The PDK used here is IHP SG13G2 with a modified .lib file: the timing, capacitance and power values were changed, while the .lef, .gds and wire RC files are unchanged. All results below are for the modified .lib, and differ from what the original PDK gives.

[config.mk]
export PLATFORM = ihp-sg13g2
export DESIGN_NAME = hub75_fb_writer
export DESIGN_NICKNAME = d
export VERILOG_FILES = /design/src/rtl/hub75_fb_writer.sv
export SDC_FILE = /design/constraint.sdc
export NUM_CORES = 1
export LEC_CHECK = 0
export ABC_CLOCK_PERIOD_IN_PS = 1300
export BUFFER_PORTS_ARGS = -buffer_cell sg13g2_buf_2
export CAP_MARGIN = 20
export CORE_UTILIZATION = 49
export CTS_BUF_LIST = sg13g2_buf_8
export DETAILED_ROUTE_END_ITERATION = 16
export LIB_FILES = /design/modified/sg13g2_stdcell_typ_1p20V_25C.lib
export PLACE_DENSITY = 0.8
export SYNTH_ARGS = -nofsm -noshare
export SYNTH_HDL_FRONTEND = slang
export SYNTH_SLANG_ARGS = --single-unit
[constraint.sdc]
create_clock -name CLK -period 1.3 [get_ports CLK]
set_input_delay 0.13 -clock CLK [delete_from_list [all_inputs] [get_ports CLK]]
set_output_delay 0.13 -clock CLK [all_outputs]
set_load 0.005 [all_outputs]
[src/rtl/hub75_fb_writer.sv]
// Raster pixel stream -> back bank of a double-buffered framebuffer; one-cycle registered write.
// s_ready drops only while a full frame waits for the display's end-of-frame to swap banks.
module hub75_fb_writer #(
  parameter  int WIDTH     = 64,
  parameter  int HEIGHT    = 64,
  parameter  int BIT_DEPTH = 8,
  localparam int XW        = $clog2(WIDTH),
  localparam int YW        = $clog2(HEIGHT),
  localparam int DW        = 3 * BIT_DEPTH,
  localparam int AW        = 1 + YW + XW
) (
  input  logic          CLK,
  input  logic          RST,
  input  logic          s_valid,
  output logic          s_ready,
  input  logic [DW-1:0] s_data,
  input  logic          s_sof,
  input  logic          s_eol,
  output logic          fb_we,
  output logic [AW-1:0] fb_waddr,
  output logic [DW-1:0] fb_wdata,
  input  logic          disp_frame_done,
  output logic          disp_bank,
  output logic          frame_err,
  output logic [15:0]   frame_count
);

  typedef enum logic [1:0] {IDLE, WRITE, WAIT_SWAP} state_t;

  state_t        state, state_nxt;
  logic [XW-1:0] x, x_nxt;
  logic [YW-1:0] y, y_nxt;
  logic          bank_nxt, we_nxt, err_nxt;
  logic [AW-1:0] addr_nxt;
  logic [DW-1:0] wdata_nxt;
  logic [15:0]   count_nxt;
  logic          xfer, last_x, last_y;

  assign s_ready = (state != WAIT_SWAP);
  assign xfer    = s_valid && s_ready;
  assign last_x  = (x == XW'(WIDTH - 1));
  assign last_y  = (y == YW'(HEIGHT - 1));

  always_comb begin
    state_nxt = state;
    x_nxt     = x;
    y_nxt     = y;
    bank_nxt  = disp_bank;
    count_nxt = frame_count;
    we_nxt    = 1'b0;
    err_nxt   = 1'b0;
    addr_nxt  = fb_waddr;
    wdata_nxt = fb_wdata;

    unique case (state)
      IDLE: begin
        // Anything before the first start-of-frame is dropped silently.
        if (xfer && s_sof) begin
          we_nxt    = 1'b1;
          addr_nxt  = {~disp_bank, {YW{1'b0}}, {XW{1'b0}}};
          wdata_nxt = s_data;
          x_nxt     = XW'(1);
          y_nxt     = '0;
          state_nxt = WRITE;
        end
      end

      WRITE: begin
        if (xfer) begin
          we_nxt    = 1'b1;
          wdata_nxt = s_data;
          if (s_sof) begin
            addr_nxt = {~disp_bank, {YW{1'b0}}, {XW{1'b0}}};
            err_nxt  = 1'b1;
            x_nxt    = XW'(1);
            y_nxt    = '0;
          end else begin
            addr_nxt = {~disp_bank, y, x};
            if (s_eol || last_x) begin
              // Short or overlong rows still advance; the mismatch is flagged.
              err_nxt = s_eol ^ last_x;
              x_nxt   = '0;
              if (last_y) begin
                y_nxt     = '0;
                state_nxt = WAIT_SWAP;
              end else begin
                y_nxt = y + YW'(1);
              end
            end else begin
              x_nxt = x + XW'(1);
            end
          end
        end
      end

      WAIT_SWAP: begin
        if (disp_frame_done) begin
          bank_nxt  = ~disp_bank;
          count_nxt = frame_count + 16'd1;
          state_nxt = IDLE;
        end
      end

      default: state_nxt = IDLE;
    endcase
  end

  always_ff @(posedge CLK or posedge RST) begin
    if (RST) begin
      state       <= IDLE;
      x           <= '0;
      y           <= '0;
      disp_bank   <= 1'b0;
      fb_we       <= 1'b0;
      fb_waddr    <= '0;
      fb_wdata    <= '0;
      frame_err   <= 1'b0;
      frame_count <= '0;
    end else begin
      state       <= state_nxt;
      x           <= x_nxt;
      y           <= y_nxt;
      disp_bank   <= bank_nxt;
      fb_we       <= we_nxt;
      fb_waddr    <= addr_nxt;
      fb_wdata    <= wdata_nxt;
      frame_err   <= err_nxt;
      frame_count <= count_nxt;
    end
  end

endmodule

[ihp-sg13g2_excerpts/config.mk]
# From ihp-sg13g2/config.mk (excerpt)
# The design's config.mk overrides what is set with ?=.
export DONT_USE_CELLS += \
sg13g2_lgcp_1 \
sg13g2_sighold \
sg13g2_slgcp_1 \
sg13g2_dfrbp_2
export IO_PLACER_V ?= Metal2
export IO_PLACER_H ?= Metal3
export MIN_ROUTING_LAYER    ?= Metal2
export MAX_ROUTING_LAYER    ?= Metal5
[ihp-sg13g2_excerpts/tech.lef]
# From ihp-sg13g2/lef/sg13g2_tech.lef (excerpt)
LAYER Metal2
  TYPE ROUTING ;
  DIRECTION VERTICAL ;
  PITCH 0.48 ;
  WIDTH 0.20 ;
END Metal2
LAYER Metal3
  TYPE ROUTING ;
  DIRECTION HORIZONTAL ;
  PITCH 0.42 ;
  WIDTH 0.20 ;
END Metal3
LAYER Metal4
  TYPE ROUTING ;
  DIRECTION VERTICAL ;
  PITCH 0.48 ;
  WIDTH 0.20 ;
END Metal4
LAYER Metal5
  TYPE ROUTING ;
  DIRECTION HORIZONTAL ;
  PITCH 0.42 ;
  WIDTH 0.20 ;
END Metal5
# From ihp-sg13g2/lef/sg13g2_stdcell.lef (excerpt)
SITE CoreSite
  CLASS CORE ;
  SIZE 0.48 BY 3.78 ;
END CoreSite
[ihp-sg13g2_excerpts/setRC.tcl]
# From ihp-sg13g2/setRC.tcl (excerpt)
# Resistance in kohm and capacitance in pF, per um of wire. Final timing uses extracted values instead.
set_layer_rc -layer Metal2 -resistance 2.53519E-03 -capacitance 1.69121E-04
set_layer_rc -layer Metal3 -resistance 1.54329E-03 -capacitance 1.82832E-04
set_layer_rc -layer Metal4 -resistance 6.31424E-04 -capacitance 1.66454E-04
set_layer_rc -layer Metal5 -resistance 6.84051E-04 -capacitance 8.57431E-05
set_wire_rc -signal -resistance 2.07259E-03 -capacitance 1.73072E-04
set_wire_rc -clock -resistance 2.48603E-03 -capacitance 1.44812E-04
[ihp-sg13g2_excerpts/modified/cells.lib]
/* modified .lib (not the original values) */
/* An excerpt, not the whole library; the values are the modified ones that the flow read. Cells:
   for some kinds of gate, the type with the most instances after synthesis. It also covers part of
   the worst setup path after synthesis. Delay tables are given for some arcs of that path, cut to
   the rows and columns near its slews and loads. Where several tables fit an arc's edges, the
   slowest sets its delay; tables that set no delay on this path are left out. Further tables are
   examples, with their first few index points only. Other cells, attributes and tables are omitted.
   */
/* /design/modified/sg13g2_stdcell_typ_1p20V_25C.lib (modified) */
library (sg13g2_stdcell_typ_1p20V_25C) {
  delay_model : table_lookup;
  capacitive_load_unit (1,pf);
  leakage_power_unit : "1pW";
  time_unit : "1ns";
  voltage_unit : "1V";
  nom_voltage : 1.2;
  power_lut_template (POWER_7x7ds1) {
    variable_1 : input_transition_time;
    variable_2 : total_output_net_capacitance;
  }
  lu_table_template (TIMING_DELAY_7x7ds1) {
    variable_1 : input_net_transition;
    variable_2 : total_output_net_capacitance;
  }
  power_lut_template (passive_POWER_7x1ds1) {
    variable_1 : input_transition_time;
  }
  cell (sg13g2_a22oi_1) {
    area : 10.8486;
    cell_leakage_power : 116.647;
    pin (Y) {
      direction : "output";
      function : "!((A1*A2)+(B1*B2))";
      timing () {
        related_pin : "A1";
        timing_sense : negative_unate;
        timing_type : combinational;
        cell_rise (TIMING_DELAY_7x7ds1) {
          index_1 ("0.0186, 0.0966, 0.174");
          index_2 ("0.001, 0.0234, 0.039");
          values ( \
            "0.041638, 0.142873, 0.212321", \
            "0.0631616, 0.168519, 0.238253", \
            "0.0759609, 0.189866, 0.260224" \
          );
        }
      }
    }
    pin (A1) {
      direction : "input";
      capacitance : 0.00288636;
      rise_capacitance : 0.00286493;
      fall_capacitance : 0.00290778;
    }
    pin (A2) {
      direction : "input";
      capacitance : 0.00287899;
      rise_capacitance : 0.00292677;
      fall_capacitance : 0.00283123;
    }
    pin (B1) {
      direction : "input";
      capacitance : 0.00282522;
      rise_capacitance : 0.0029528;
      fall_capacitance : 0.00269765;
    }
    pin (B2) {
      direction : "input";
      capacitance : 0.00280431;
      rise_capacitance : 0.00286327;
      fall_capacitance : 0.00274536;
    }
  }
  cell (sg13g2_and2_1) {
    area : 9.072;
    cell_leakage_power : 199.535;
    pin (X) {
      direction : "output";
      function : "(A*B)";
      timing () {
        related_pin : "A";
        timing_sense : positive_unate;
        timing_type : combinational;
        cell_rise (TIMING_DELAY_7x7ds1) {
          index_1 ("0.0186, 0.0966");
          index_2 ("0.001, 0.0234");
          values ( \
            "0.0623196, 0.126977", \
            "0.092578, 0.15815" \
          );
        }
      }
    }
    pin (A) {
      direction : "input";
      capacitance : 0.00269511;
      rise_capacitance : 0.00269703;
      fall_capacitance : 0.00269318;
    }
    pin (B) {
      direction : "input";
      capacitance : 0.00268829;
      rise_capacitance : 0.00274487;
      fall_capacitance : 0.0026317;
    }
  }
  cell (sg13g2_buf_1) {
    area : 7.2576;
    cell_leakage_power : 150.031;
    pin (X) {
      direction : "output";
      function : "A";
      timing () {
        related_pin : "A";
        timing_sense : positive_unate;
        timing_type : combinational;
        cell_rise (TIMING_DELAY_7x7ds1) {
          index_1 ("0.0186, 0.0966, 0.174");
          index_2 ("0.001, 0.0234, 0.039");
          values ( \
            "0.0457248, 0.10609, 0.14618", \
            "0.0763364, 0.13729, 0.177445", \
            "0.095485, 0.157117, 0.197196" \
          );
        }
      }
    }
    pin (A) {
      direction : "input";
      capacitance : 0.00221812;
      rise_capacitance : 0.00224688;
      fall_capacitance : 0.00218937;
    }
  }
  cell (sg13g2_dfrbpq_1) {
    area : 48.9888;
    cell_leakage_power : 403.308;
    pin (Q) {
      direction : "output";
      function : "IQ";
      timing () {
        related_pin : "CLK";
        timing_sense : non_unate;
        timing_type : rising_edge;
        cell_rise (TIMING_DELAY_7x7ds1) {
          index_1 ("0.0186, 0.0966");
          index_2 ("0.001, 0.0234");
          values ( \
            "0.139118, 0.197185", \
            "0.172556, 0.231135" \
          );
        }
      }
    }
    pin (CLK) {
      direction : "input";
      capacitance : 0.00254811;
      rise_capacitance : 0.0027318;
      fall_capacitance : 0.00233379;
      internal_power () {
        rise_power (passive_POWER_7x1ds1) {
          index_1 ("0.0186, 0.0966");
          values ( \
            "0.00950025, 0.00916803" \
          );
        }
      }
    }
    pin (D) {
      direction : "input";
      capacitance : 0.00130605;
      rise_capacitance : 0.00129677;
      fall_capacitance : 0.00131534;
    }
    pin (RESET_B) {
      direction : "input";
      capacitance : 0.00467973;
      rise_capacitance : 0.00468886;
      fall_capacitance : 0.00467211;
    }
    ff (IQ,IQN) {
      clear : "RESET_B'";
      clocked_on : "CLK";
      next_state : "D";
    }
  }
  cell (sg13g2_inv_1) {
    area : 5.4432;
    cell_leakage_power : 55.4428;
    pin (Y) {
      direction : "output";
      function : "!(A)";
    }
    pin (A) {
      direction : "input";
      capacitance : 0.00309685;
      rise_capacitance : 0.00315274;
      fall_capacitance : 0.00304097;
    }
  }
  cell (sg13g2_inv_2) {
    area : 7.2576;
    pin (Y) {
      direction : "output";
      function : "!(A)";
      timing () {
        related_pin : "A";
        timing_sense : negative_unate;
        timing_type : combinational;
        cell_fall (TIMING_DELAY_7x7ds1) {
          index_1 ("0.0186, 0.0966, 0.174");
          index_2 ("0.001, 0.0468");
          values ( \
            "0.0153995, 0.0637835", \
            "0.0304541, 0.104352", \
            "0.0382364, 0.134559" \
          );
        }
      }
    }
    pin (A) {
      direction : "input";
      capacitance : 0.00612887;
      rise_capacitance : 0.00623851;
      fall_capacitance : 0.00601922;
    }
  }
  cell (sg13g2_mux2_1) {
    area : 18.144;
    cell_leakage_power : 241.412;
    pin (X) {
      direction : "output";
      function : "(!S*A0)+(S*A1)";
      timing () {
        related_pin : "A0";
        timing_sense : positive_unate;
        timing_type : combinational;
        cell_rise (TIMING_DELAY_7x7ds1) {
          index_1 ("0.0186, 0.0966");
          index_2 ("0.001, 0.0234, 0.039");
          values ( \
            "0.06221, 0.117818, 0.152772", \
            "0.0901744, 0.146045, 0.181074" \
          );
        }
      }
      internal_power () {
        related_pin : "S";
        rise_power (POWER_7x7ds1) {
          index_1 ("0.0186, 0.0966");
          index_2 ("0.001, 0.0234, 0.039");
          values ( \
            "0.00744295, 0.00775504, 0.00777759", \
            "0.00736805, 0.00766432, 0.00771221" \
          );
        }
      }
    }
    pin (A0) {
      direction : "input";
      capacitance : 0.00236347;
      rise_capacitance : 0.00239956;
      fall_capacitance : 0.00232737;
    }
    pin (A1) {
      direction : "input";
      capacitance : 0.00245192;
      rise_capacitance : 0.00248787;
      fall_capacitance : 0.00241597;
    }
    pin (S) {
      direction : "input";
      capacitance : 0.00429276;
      rise_capacitance : 0.0043321;
      fall_capacitance : 0.00425343;
    }
  }
  cell (sg13g2_nand3_1) {
    area : 9.072;
    cell_leakage_power : 74.9789;
    pin (Y) {
      direction : "output";
      function : "!(A*B*C)";
    }
    pin (A) {
      direction : "input";
      capacitance : 0.00279338;
      rise_capacitance : 0.00282827;
      fall_capacitance : 0.00275849;
    }
    pin (B) {
      direction : "input";
      capacitance : 0.00291921;
      rise_capacitance : 0.00302146;
      fall_capacitance : 0.00281695;
    }
    pin (C) {
      direction : "input";
      capacitance : 0.00288979;
      rise_capacitance : 0.00300724;
      fall_capacitance : 0.00277235;
    }
  }
  cell (sg13g2_nand4_1) {
    area : 10.8864;
    pin (Y) {
      direction : "output";
      function : "!(A*B*C*D)";
      timing () {
        related_pin : "C";
        timing_sense : negative_unate;
        timing_type : combinational;
        cell_fall (TIMING_DELAY_7x7ds1) {
          index_1 ("0.0966, 0.174, 0.3294, 0.6408");
          index_2 ("0.001, 0.0234");
          values ( \
            "0.0691944, 0.189487", \
            "0.0810236, 0.206692", \
            "0.0984964, 0.237594", \
            "0.121997, 0.290275" \
          );
        }
      }
    }
    pin (A) {
      direction : "input";
      capacitance : 0.0027849;
      rise_capacitance : 0.0028154;
      fall_capacitance : 0.00275439;
    }
    pin (B) {
      direction : "input";
      capacitance : 0.00292003;
      rise_capacitance : 0.00301377;
      fall_capacitance : 0.00282628;
    }
    pin (C) {
      direction : "input";
      capacitance : 0.0029382;
      rise_capacitance : 0.00304427;
      fall_capacitance : 0.00283213;
    }
    pin (D) {
      direction : "input";
      capacitance : 0.00290936;
      rise_capacitance : 0.00302763;
      fall_capacitance : 0.0027911;
    }
  }
  cell (sg13g2_nor2_1) {
    area : 7.2576;
    cell_leakage_power : 91.2159;
    pin (Y) {
      direction : "output";
      function : "!(A+B)";
    }
    pin (A) {
      direction : "input";
      capacitance : 0.00276702;
      rise_capacitance : 0.00274108;
      fall_capacitance : 0.00279295;
    }
    pin (B) {
      direction : "input";
      capacitance : 0.00265634;
      rise_capacitance : 0.00272342;
      fall_capacitance : 0.00258926;
    }
  }
  cell (sg13g2_nor2b_2) {
    area : 12.7008;
    pin (Y) {
      direction : "output";
      function : "!(A+!B_N)";
      timing () {
        related_pin : "B_N";
        timing_sense : positive_unate;
        timing_type : combinational;
        cell_rise (TIMING_DELAY_7x7ds1) {
          index_1 ("0.0186, 0.0966");
          index_2 ("0.001, 0.0468");
          values ( \
            "0.0738439, 0.201143", \
            "0.109589, 0.236999" \
          );
        }
      }
    }
    pin (A) {
      direction : "input";
      capacitance : 0.0051612;
      rise_capacitance : 0.00530346;
      fall_capacitance : 0.00501895;
    }
    pin (B_N) {
      direction : "input";
      capacitance : 0.00243923;
      rise_capacitance : 0.00247977;
      fall_capacitance : 0.00239869;
    }
  }
  cell (sg13g2_o21ai_1) {
    area : 9.072;
    cell_leakage_power : 149.435;
    pin (Y) {
      direction : "output";
      function : "!((A1+A2)*B1)";
      timing () {
        related_pin : "A1";
        timing_sense : negative_unate;
        timing_type : combinational;
        cell_rise (TIMING_DELAY_7x7ds1) {
          index_1 ("0.0186, 0.0966, 0.174");
          index_2 ("0.001, 0.0234, 0.039");
          values ( \
            "0.0601573, 0.201264, 0.297886", \
            "0.0858135, 0.230429, 0.327305", \
            "0.102496, 0.255389, 0.352619" \
          );
        }
      }
    }
    pin (A1) {
      direction : "input";
      capacitance : 0.00273096;
      rise_capacitance : 0.00280599;
      fall_capacitance : 0.00265593;
    }
    pin (A2) {
      direction : "input";
      capacitance : 0.00270589;
      rise_capacitance : 0.00285731;
      fall_capacitance : 0.00255446;
    }
    pin (B1) {
      direction : "input";
      capacitance : 0.0025998;
      rise_capacitance : 0.00267269;
      fall_capacitance : 0.00252691;
    }
  }
  cell (sg13g2_or2_1) {
    area : 9.072;
    cell_leakage_power : 196.47;
    pin (X) {
      direction : "output";
      function : "(A+B)";
      timing () {
        related_pin : "A";
        timing_sense : positive_unate;
        timing_type : combinational;
        cell_rise (TIMING_DELAY_7x7ds1) {
          index_1 ("0.0186, 0.0966, 0.174");
          index_2 ("0.001, 0.0234");
          values ( \
            "0.040584, 0.0880855", \
            "0.0673419, 0.11522", \
            "0.0845978, 0.133102" \
          );
        }
      }
    }
    pin (A) {
      direction : "input";
      capacitance : 0.00222187;
      rise_capacitance : 0.00221337;
      fall_capacitance : 0.00223037;
    }
    pin (B) {
      direction : "input";
      capacitance : 0.00206741;
      rise_capacitance : 0.00211406;
      fall_capacitance : 0.00202074;
    }
  }
  cell (sg13g2_xnor2_1) {
    area : 14.5152;
    cell_leakage_power : 225.93;
    pin (Y) {
      direction : "output";
      function : "!(A^B)";
      timing () {
        related_pin : "B";
        timing_sense : positive_unate;
        timing_type : combinational;
        when : "A";
        cell_fall (TIMING_DELAY_7x7ds1) {
          index_1 ("0.0186, 0.0966");
          index_2 ("0.001, 0.0234");
          values ( \
            "0.0618683, 0.140343", \
            "0.0894039, 0.169954" \
          );
        }
      }
      internal_power () {
        related_pin : "B";
        rise_power (POWER_7x7ds1) {
          index_1 ("0.0186, 0.0966");
          index_2 ("0.001, 0.0234");
          values ( \
            "0.00946605, 0.0094267", \
            "0.00906479, 0.00925239" \
          );
        }
      }
    }
    pin (A) {
      direction : "input";
      capacitance : 0.00562179;
      rise_capacitance : 0.00565498;
      fall_capacitance : 0.0055886;
    }
    pin (B) {
      direction : "input";
      capacitance : 0.00508831;
      rise_capacitance : 0.00510961;
      fall_capacitance : 0.00506701;
    }
  }
}
# results with the modified .lib
# Word level (Yosys, flattened, before mapping)
# Index checks and enable logic that the tools add are counted.
dict set report word_totals {
  input_bits 30
  ff_bits 70
  wordCells 67
  output_inout_bits 57
}
dict set report op_classes {
  n_bitwise 2
  muxes 32
  n_reduce_logical 9
  n_eq_ne 12
  add_sub_neg 3
}
# cell count
set op_table {}
lappend op_table {{$mux W6} 9}
lappend op_table {{$mux W24} 2}
lappend op_table {{$pmux W24 S2} 1}
lappend op_table {{$mux W13} 2}
lappend op_table {{$pmux W13 S2} 1}
lappend op_table {{$pmux W6 S2} 2}
lappend op_table {{$add A16 B1 Y16 const B} 1}
lappend op_table {{$ne A2 B2 Y1 const B} 7}
lappend op_table {{$add A6 B1 Y6 const B} 2}
lappend op_table {{$eq A6 B6 Y1 const B} 2}
lappend op_table {{$mux W12} 1}
lappend op_table {{$mux W2} 6}
lappend op_table {{$mux W1} 6}
lappend op_table {{$pmux W2 S3} 1}
lappend op_table {{$reduce_and A6 Y1} 1}
lappend op_table {{$reduce_and A4 Y1} 1}
lappend op_table {{$ne A3 B3 Y1 const B} 1}
lappend op_table {{$reduce_and A3 Y1} 1}
lappend op_table {{$eq A2 B1 Y1 const B} 1}
lappend op_table {{$eq A2 B2 Y1 const B} 1}
lappend op_table {{$logic_and A1 B1 Y1} 2}
lappend op_table {{$logic_not A2 Y1} 1}
lappend op_table {{$pmux W1 S2} 1}
lappend op_table {{$reduce_and A2 Y1} 1}
lappend op_table {{4 further kinds} 4}

# Depth between registers and ports, before layout
dict set report depth {
  ltp_word 6
  depth_mapped 7
  ltp_nobuf 5
}

# Worst setup path before layout
# OpenSTA, ideal clock, no wires.
dict set report synth_timing {
  path_type {flip-flop to flip-flop}
  startpoint {reg state[1]}
  endpoint {reg frame_count[11]}
  setup_time_ns 0.107
  slack_ns 0.383
  n_path_buf 0
  period_less_slack_ns 0.917
  path_stages_with_launch 6
  arrival_time_ns 0.810
  required_ns 1.193
  cell_sequence {dfrbpq_1 -> nor2b_2 -> inv_2 -> nor4_2 -> nand4_1 -> xnor2_1}
}
dict set report synth_between {
  elab_chain_len 2
}
# item line_no
set synth_rtl {}
lappend synth_rtl {{start, declared} 30} ;# state_t state, state_nxt;
lappend synth_rtl {{start signal, assigned} 120} ;# state <= state_nxt;
lappend synth_rtl {{$eq A2 B2 Y1} 55} ;# unique case (state)
lappend synth_rtl {{$reduce_and A2 Y1 (no line)} -}
lappend synth_rtl {{end signal, assigned} 128} ;# frame_count <= count_nxt;
lappend synth_rtl {{end, declared} 25} ;# output logic [15:0] frame_count
# No other way between the ends.
# A chain may end at the register's enable or synchronous reset.

# Worst setup path after layout
# Ends and elaborated chain as after synthesis.

# Cells and area after synthesis, for the excerpt's cell types
# cell count area_um2
set synth_cell_usage {}
lappend synth_cell_usage {dfrbpq_1 70 3429.2}
lappend synth_cell_usage {mux2_1 27 489.9}
lappend synth_cell_usage {inv_1 19 103.4}
lappend synth_cell_usage {xnor2_1 15 217.7}
lappend synth_cell_usage {a22oi_1 13 141.0}
lappend synth_cell_usage {nand3_1 12 108.9}
lappend synth_cell_usage {nand4_1 9 98.0}
lappend synth_cell_usage {o21ai_1 7 63.5}
lappend synth_cell_usage {and2_1 6 54.4}
lappend synth_cell_usage {buf_1 5 36.3}
lappend synth_cell_usage {nor2_1 4 29.0}
lappend synth_cell_usage {or2_1 2 18.1}
lappend synth_cell_usage {inv_2 2 14.5}
lappend synth_cell_usage {nor2b_2 1 12.7}
lappend synth_cell_usage {{types not in the excerpt (16)} 56 602.4}
lappend synth_cell_usage {total 248 5419.1}

# Cell delays on the worst setup path before layout
# OpenSTA, ideal clock, no wires.
dict set report synth_path_start {
  path_type {flip-flop to flip-flop}
  launch_clk_at_ns 0.0000
}
# cell pins edges input_transition_ns fanout load_pF arc_delay_ns
set synth_path_arcs {}
lappend synth_path_arcs {dfrbpq_1 {CLK -> Q} {rise -> rise} 0.0000 5 0.0131 0.1625}
lappend synth_path_arcs {nor2b_2 {B_N -> Y} {rise -> rise} 0.0567 3 0.0123 0.1227}
lappend synth_path_arcs {inv_2 {A -> Y} {rise -> fall} 0.0692 3 0.0130 0.0422}
lappend synth_path_arcs {nor4_2 {B -> Y} {fall -> rise} 0.0306 10 0.0318 0.2777}
lappend synth_path_arcs {nand4_1 {C -> Y} {rise -> fall} 0.3044 1 0.0051 0.1206}
lappend synth_path_arcs {xnor2_1 {B -> Y} {fall -> fall} 0.0785 1 0.0013 0.0841}
dict set report synth_capture {
  arrival_time_ns 0.8098
  required_ns 1.1926
  slack_ns 0.3828
}

# results with the modified .lib
==> metrics <==
status finished with violations; fin crit period 1050 ps; crit share post-route 80.5%; register bit total from synthesis 70; Ports 87; initial antenna violation count 0; Starting Density about half; CTS tree done; TritonCTS Buffers 17; Slew Viols, Final 0; Syn Std Cell Area 5420 µm²; Initial DRC Count 143; Metal4 routed WL 198 µm; Detailed Place HPWL 7.58 mm; Core Footprint 10700 µm²; final instance area between 6000 and 7000 µm²; Die ar. 19600 µm²; violated checks max-fanout violations; non-filler cells, final around 380; commonest non-fill, non-tap cell in the layout buf_2; CP Data Arrival Time 1140 ps; max_slew headroom between 90% and 100%; Reg power frac 64.1%; clk slew on worst S/H paths 30 ps; max-fanout violation count 1; # fillers ~520; post-placement cell count between 300 and 400; nets 398; vias in the first global route 2337; Port-buffer cells between 80 and 90; Pleak 0.423 µW; register area share after synthesis approximately 63%; largest net degree at the start of global routing 17; area post-placement roughly 6300 µm²; Resize count post-CTS 0; drt first pass iters 4; num rows 27; Metal2 WL 5.59 mm; R2R Path Start state[1]; gate count after technology mapping 248; multi-input logic area 1780 µm²; RSZ-0062 raised after global routing no; Finished Core Util 63.2%; via count about 2100; H-Tree Depth 4; Total Routing Usage GR 7.15%; worst skew pair latency 200 ps; post-route ant nets 0; Wirelength per Cell 26.1 µm; Clock Path Buffers 2; Cell Int Power roughly 3500 µW; top_reg_cell synth dfrbpq_1; PwrDens 641 nW/µm²; crit path from state[1]; Sw Ratio 18.6%; commonest cells after routing, fill and taps aside 87 x buf_2, 70 x dfrbpq_1, 29 x inv_1; Fin. Hold Viols 0; Comb pwr share 8.0%; total power 4320 µW; startpoint types register; Die X-Extent about 140 µm; Netlist cell types 30; Die Span Y 140 µm; drt total wl about 10 mm; Layout area overhead 24.5%; Worst Hold Launch s_valid; clock power share 27.9%; Final setup viols 0; drt via density 5.71; drt drc 0; Max FO, Critical Path 7; HP Class input port to register; CTS root buf buf_8; clk sink count 70; critical path class register to register; Antenna diodes 0; first-pass GRT wire length 15.5 mm; Post-CTS Hold Fix Bufs 0; gpl congestion 0.512; nature of the critical path endpoint register; register area ~3400 µm²; syn nets 278; synthesized area per cell 21.9 µm²; Max-Cap Viols 0; maximum VDD drop 6.05 mV; Remaining Overflow, GRT 0; share of cells above drive strength 1 29.0%; fmax 0.955 GHz; sw power 803 µW; postcts setup bufs 0; Metal3 wire length 4.04 mm; worst-case clock skew approximately 2.7 ps; CP required 1390 ps; synth warn 1; top sig layer Metal4; tap cells 0; Sum Neg Setup Slack 0 ps; Worst Max-Slew Pin Slew 211 ps
-- power groups by stage --
stage,logic [µW],registers (µW),clock network (µW)
floorplan,187,2780,0
global placement,345,2790,0
detailed placement,352,2790,0
CTS,356,2770,1250
global route,390,2790,1340
finish,348,2770,1200
-- Yosys cell counts (4+ instances only) --
| master | count | area (µm²) |
|---|---|---|
| dfrbpq_1 | 70 | 3430 |
| mux2_1 | 27 | 490 |
| inv_1 | 19 | 103 |
| xnor2_1 | 15 | 218 |
| a22oi_1 | 13 | 141 |
| nand2_1 | 12 | 87.1 |
| nand3_1 | 12 | 109 |
| nand4_1 | 9 | 98.0 |
| a21oi_1 | 8 | 72.6 |
| o21ai_1 | 7 | 63.5 |
| a21o_1 | 6 | 76.2 |
| and2_1 | 6 | 54.4 |
| and3_1 | 5 | 63.5 |
| buf_1 | 5 | 36.3 |
| nor2_1 | 4 | 29.0 |
| xor2_1 | 4 | 58.1 |
-- state kept, by name, summed over array words and instances (netlist names) --
register	count
fb_wdata	24
frame_count	16
fb_waddr	13
x	6
y	6
state	2
disp_bank	1
fb_we	1
frame_err	1
-- stage by stage --
step	setup WS, ps	hold WS, ps
after floorplan	2.05	206
after global placement	303	231
after detailed placement	260	236
after CTS	255	69.0
after global routing	148	65.0
final	253	81.0
-- layout make-up --
cell class / instances / share of cell area [%]
Multi-Input combinational cell: 147 / 26.4
Clock buffer: 17 / 5.94
Inverter: 21 / 1.75
Timing Repair Buffer: 111 / 14.3
Clock inverter: 10 / 0.807
Sequential cell: 70 / 50.8
-- layer usage --
metal   global-route usage, %  up-vias
Metal5                      0        -
Metal4                      0        0
Metal1                      -     1174
Metal2                   19.1      940
Metal3                   10.5       32
-- worst max-delay path, stage by stage (launching register included) --
cell and delay, ps:
dfrbpq_1 190, nor2b_2 140, inv_2 50, nor4_2 200, buf_1 180, nand4_1 100
xnor2_1 80
-- final timing paths --
path                                         to  slack (ps)  cells past startpoint
worst max register to register  frame_count[11]         250                      6
worst min-delay path                  frame_err          80                      3
min in group asynchronous           fb_wdata[6]         340                      3
worst min register to register     fb_waddr[12]         240                      2
max in group asynchronous           fb_waddr[9]         730                      4
worst max-delay path            frame_count[11]         250                      6
-- cells by family after synthesis --
group | count (synthesis) | synth area share [%]
DFF | 70 | 63.3
muxes | 27 | 9.04
and+or+nand+nor | 67 | 12.2
AOI/OAI and AO/OA | 34 | 6.52
xor gates and xnor gates | 19 | 5.09
buffers and inverters | 31 | 3.88
Note: power is estimated with default switching activity, not from simulation.
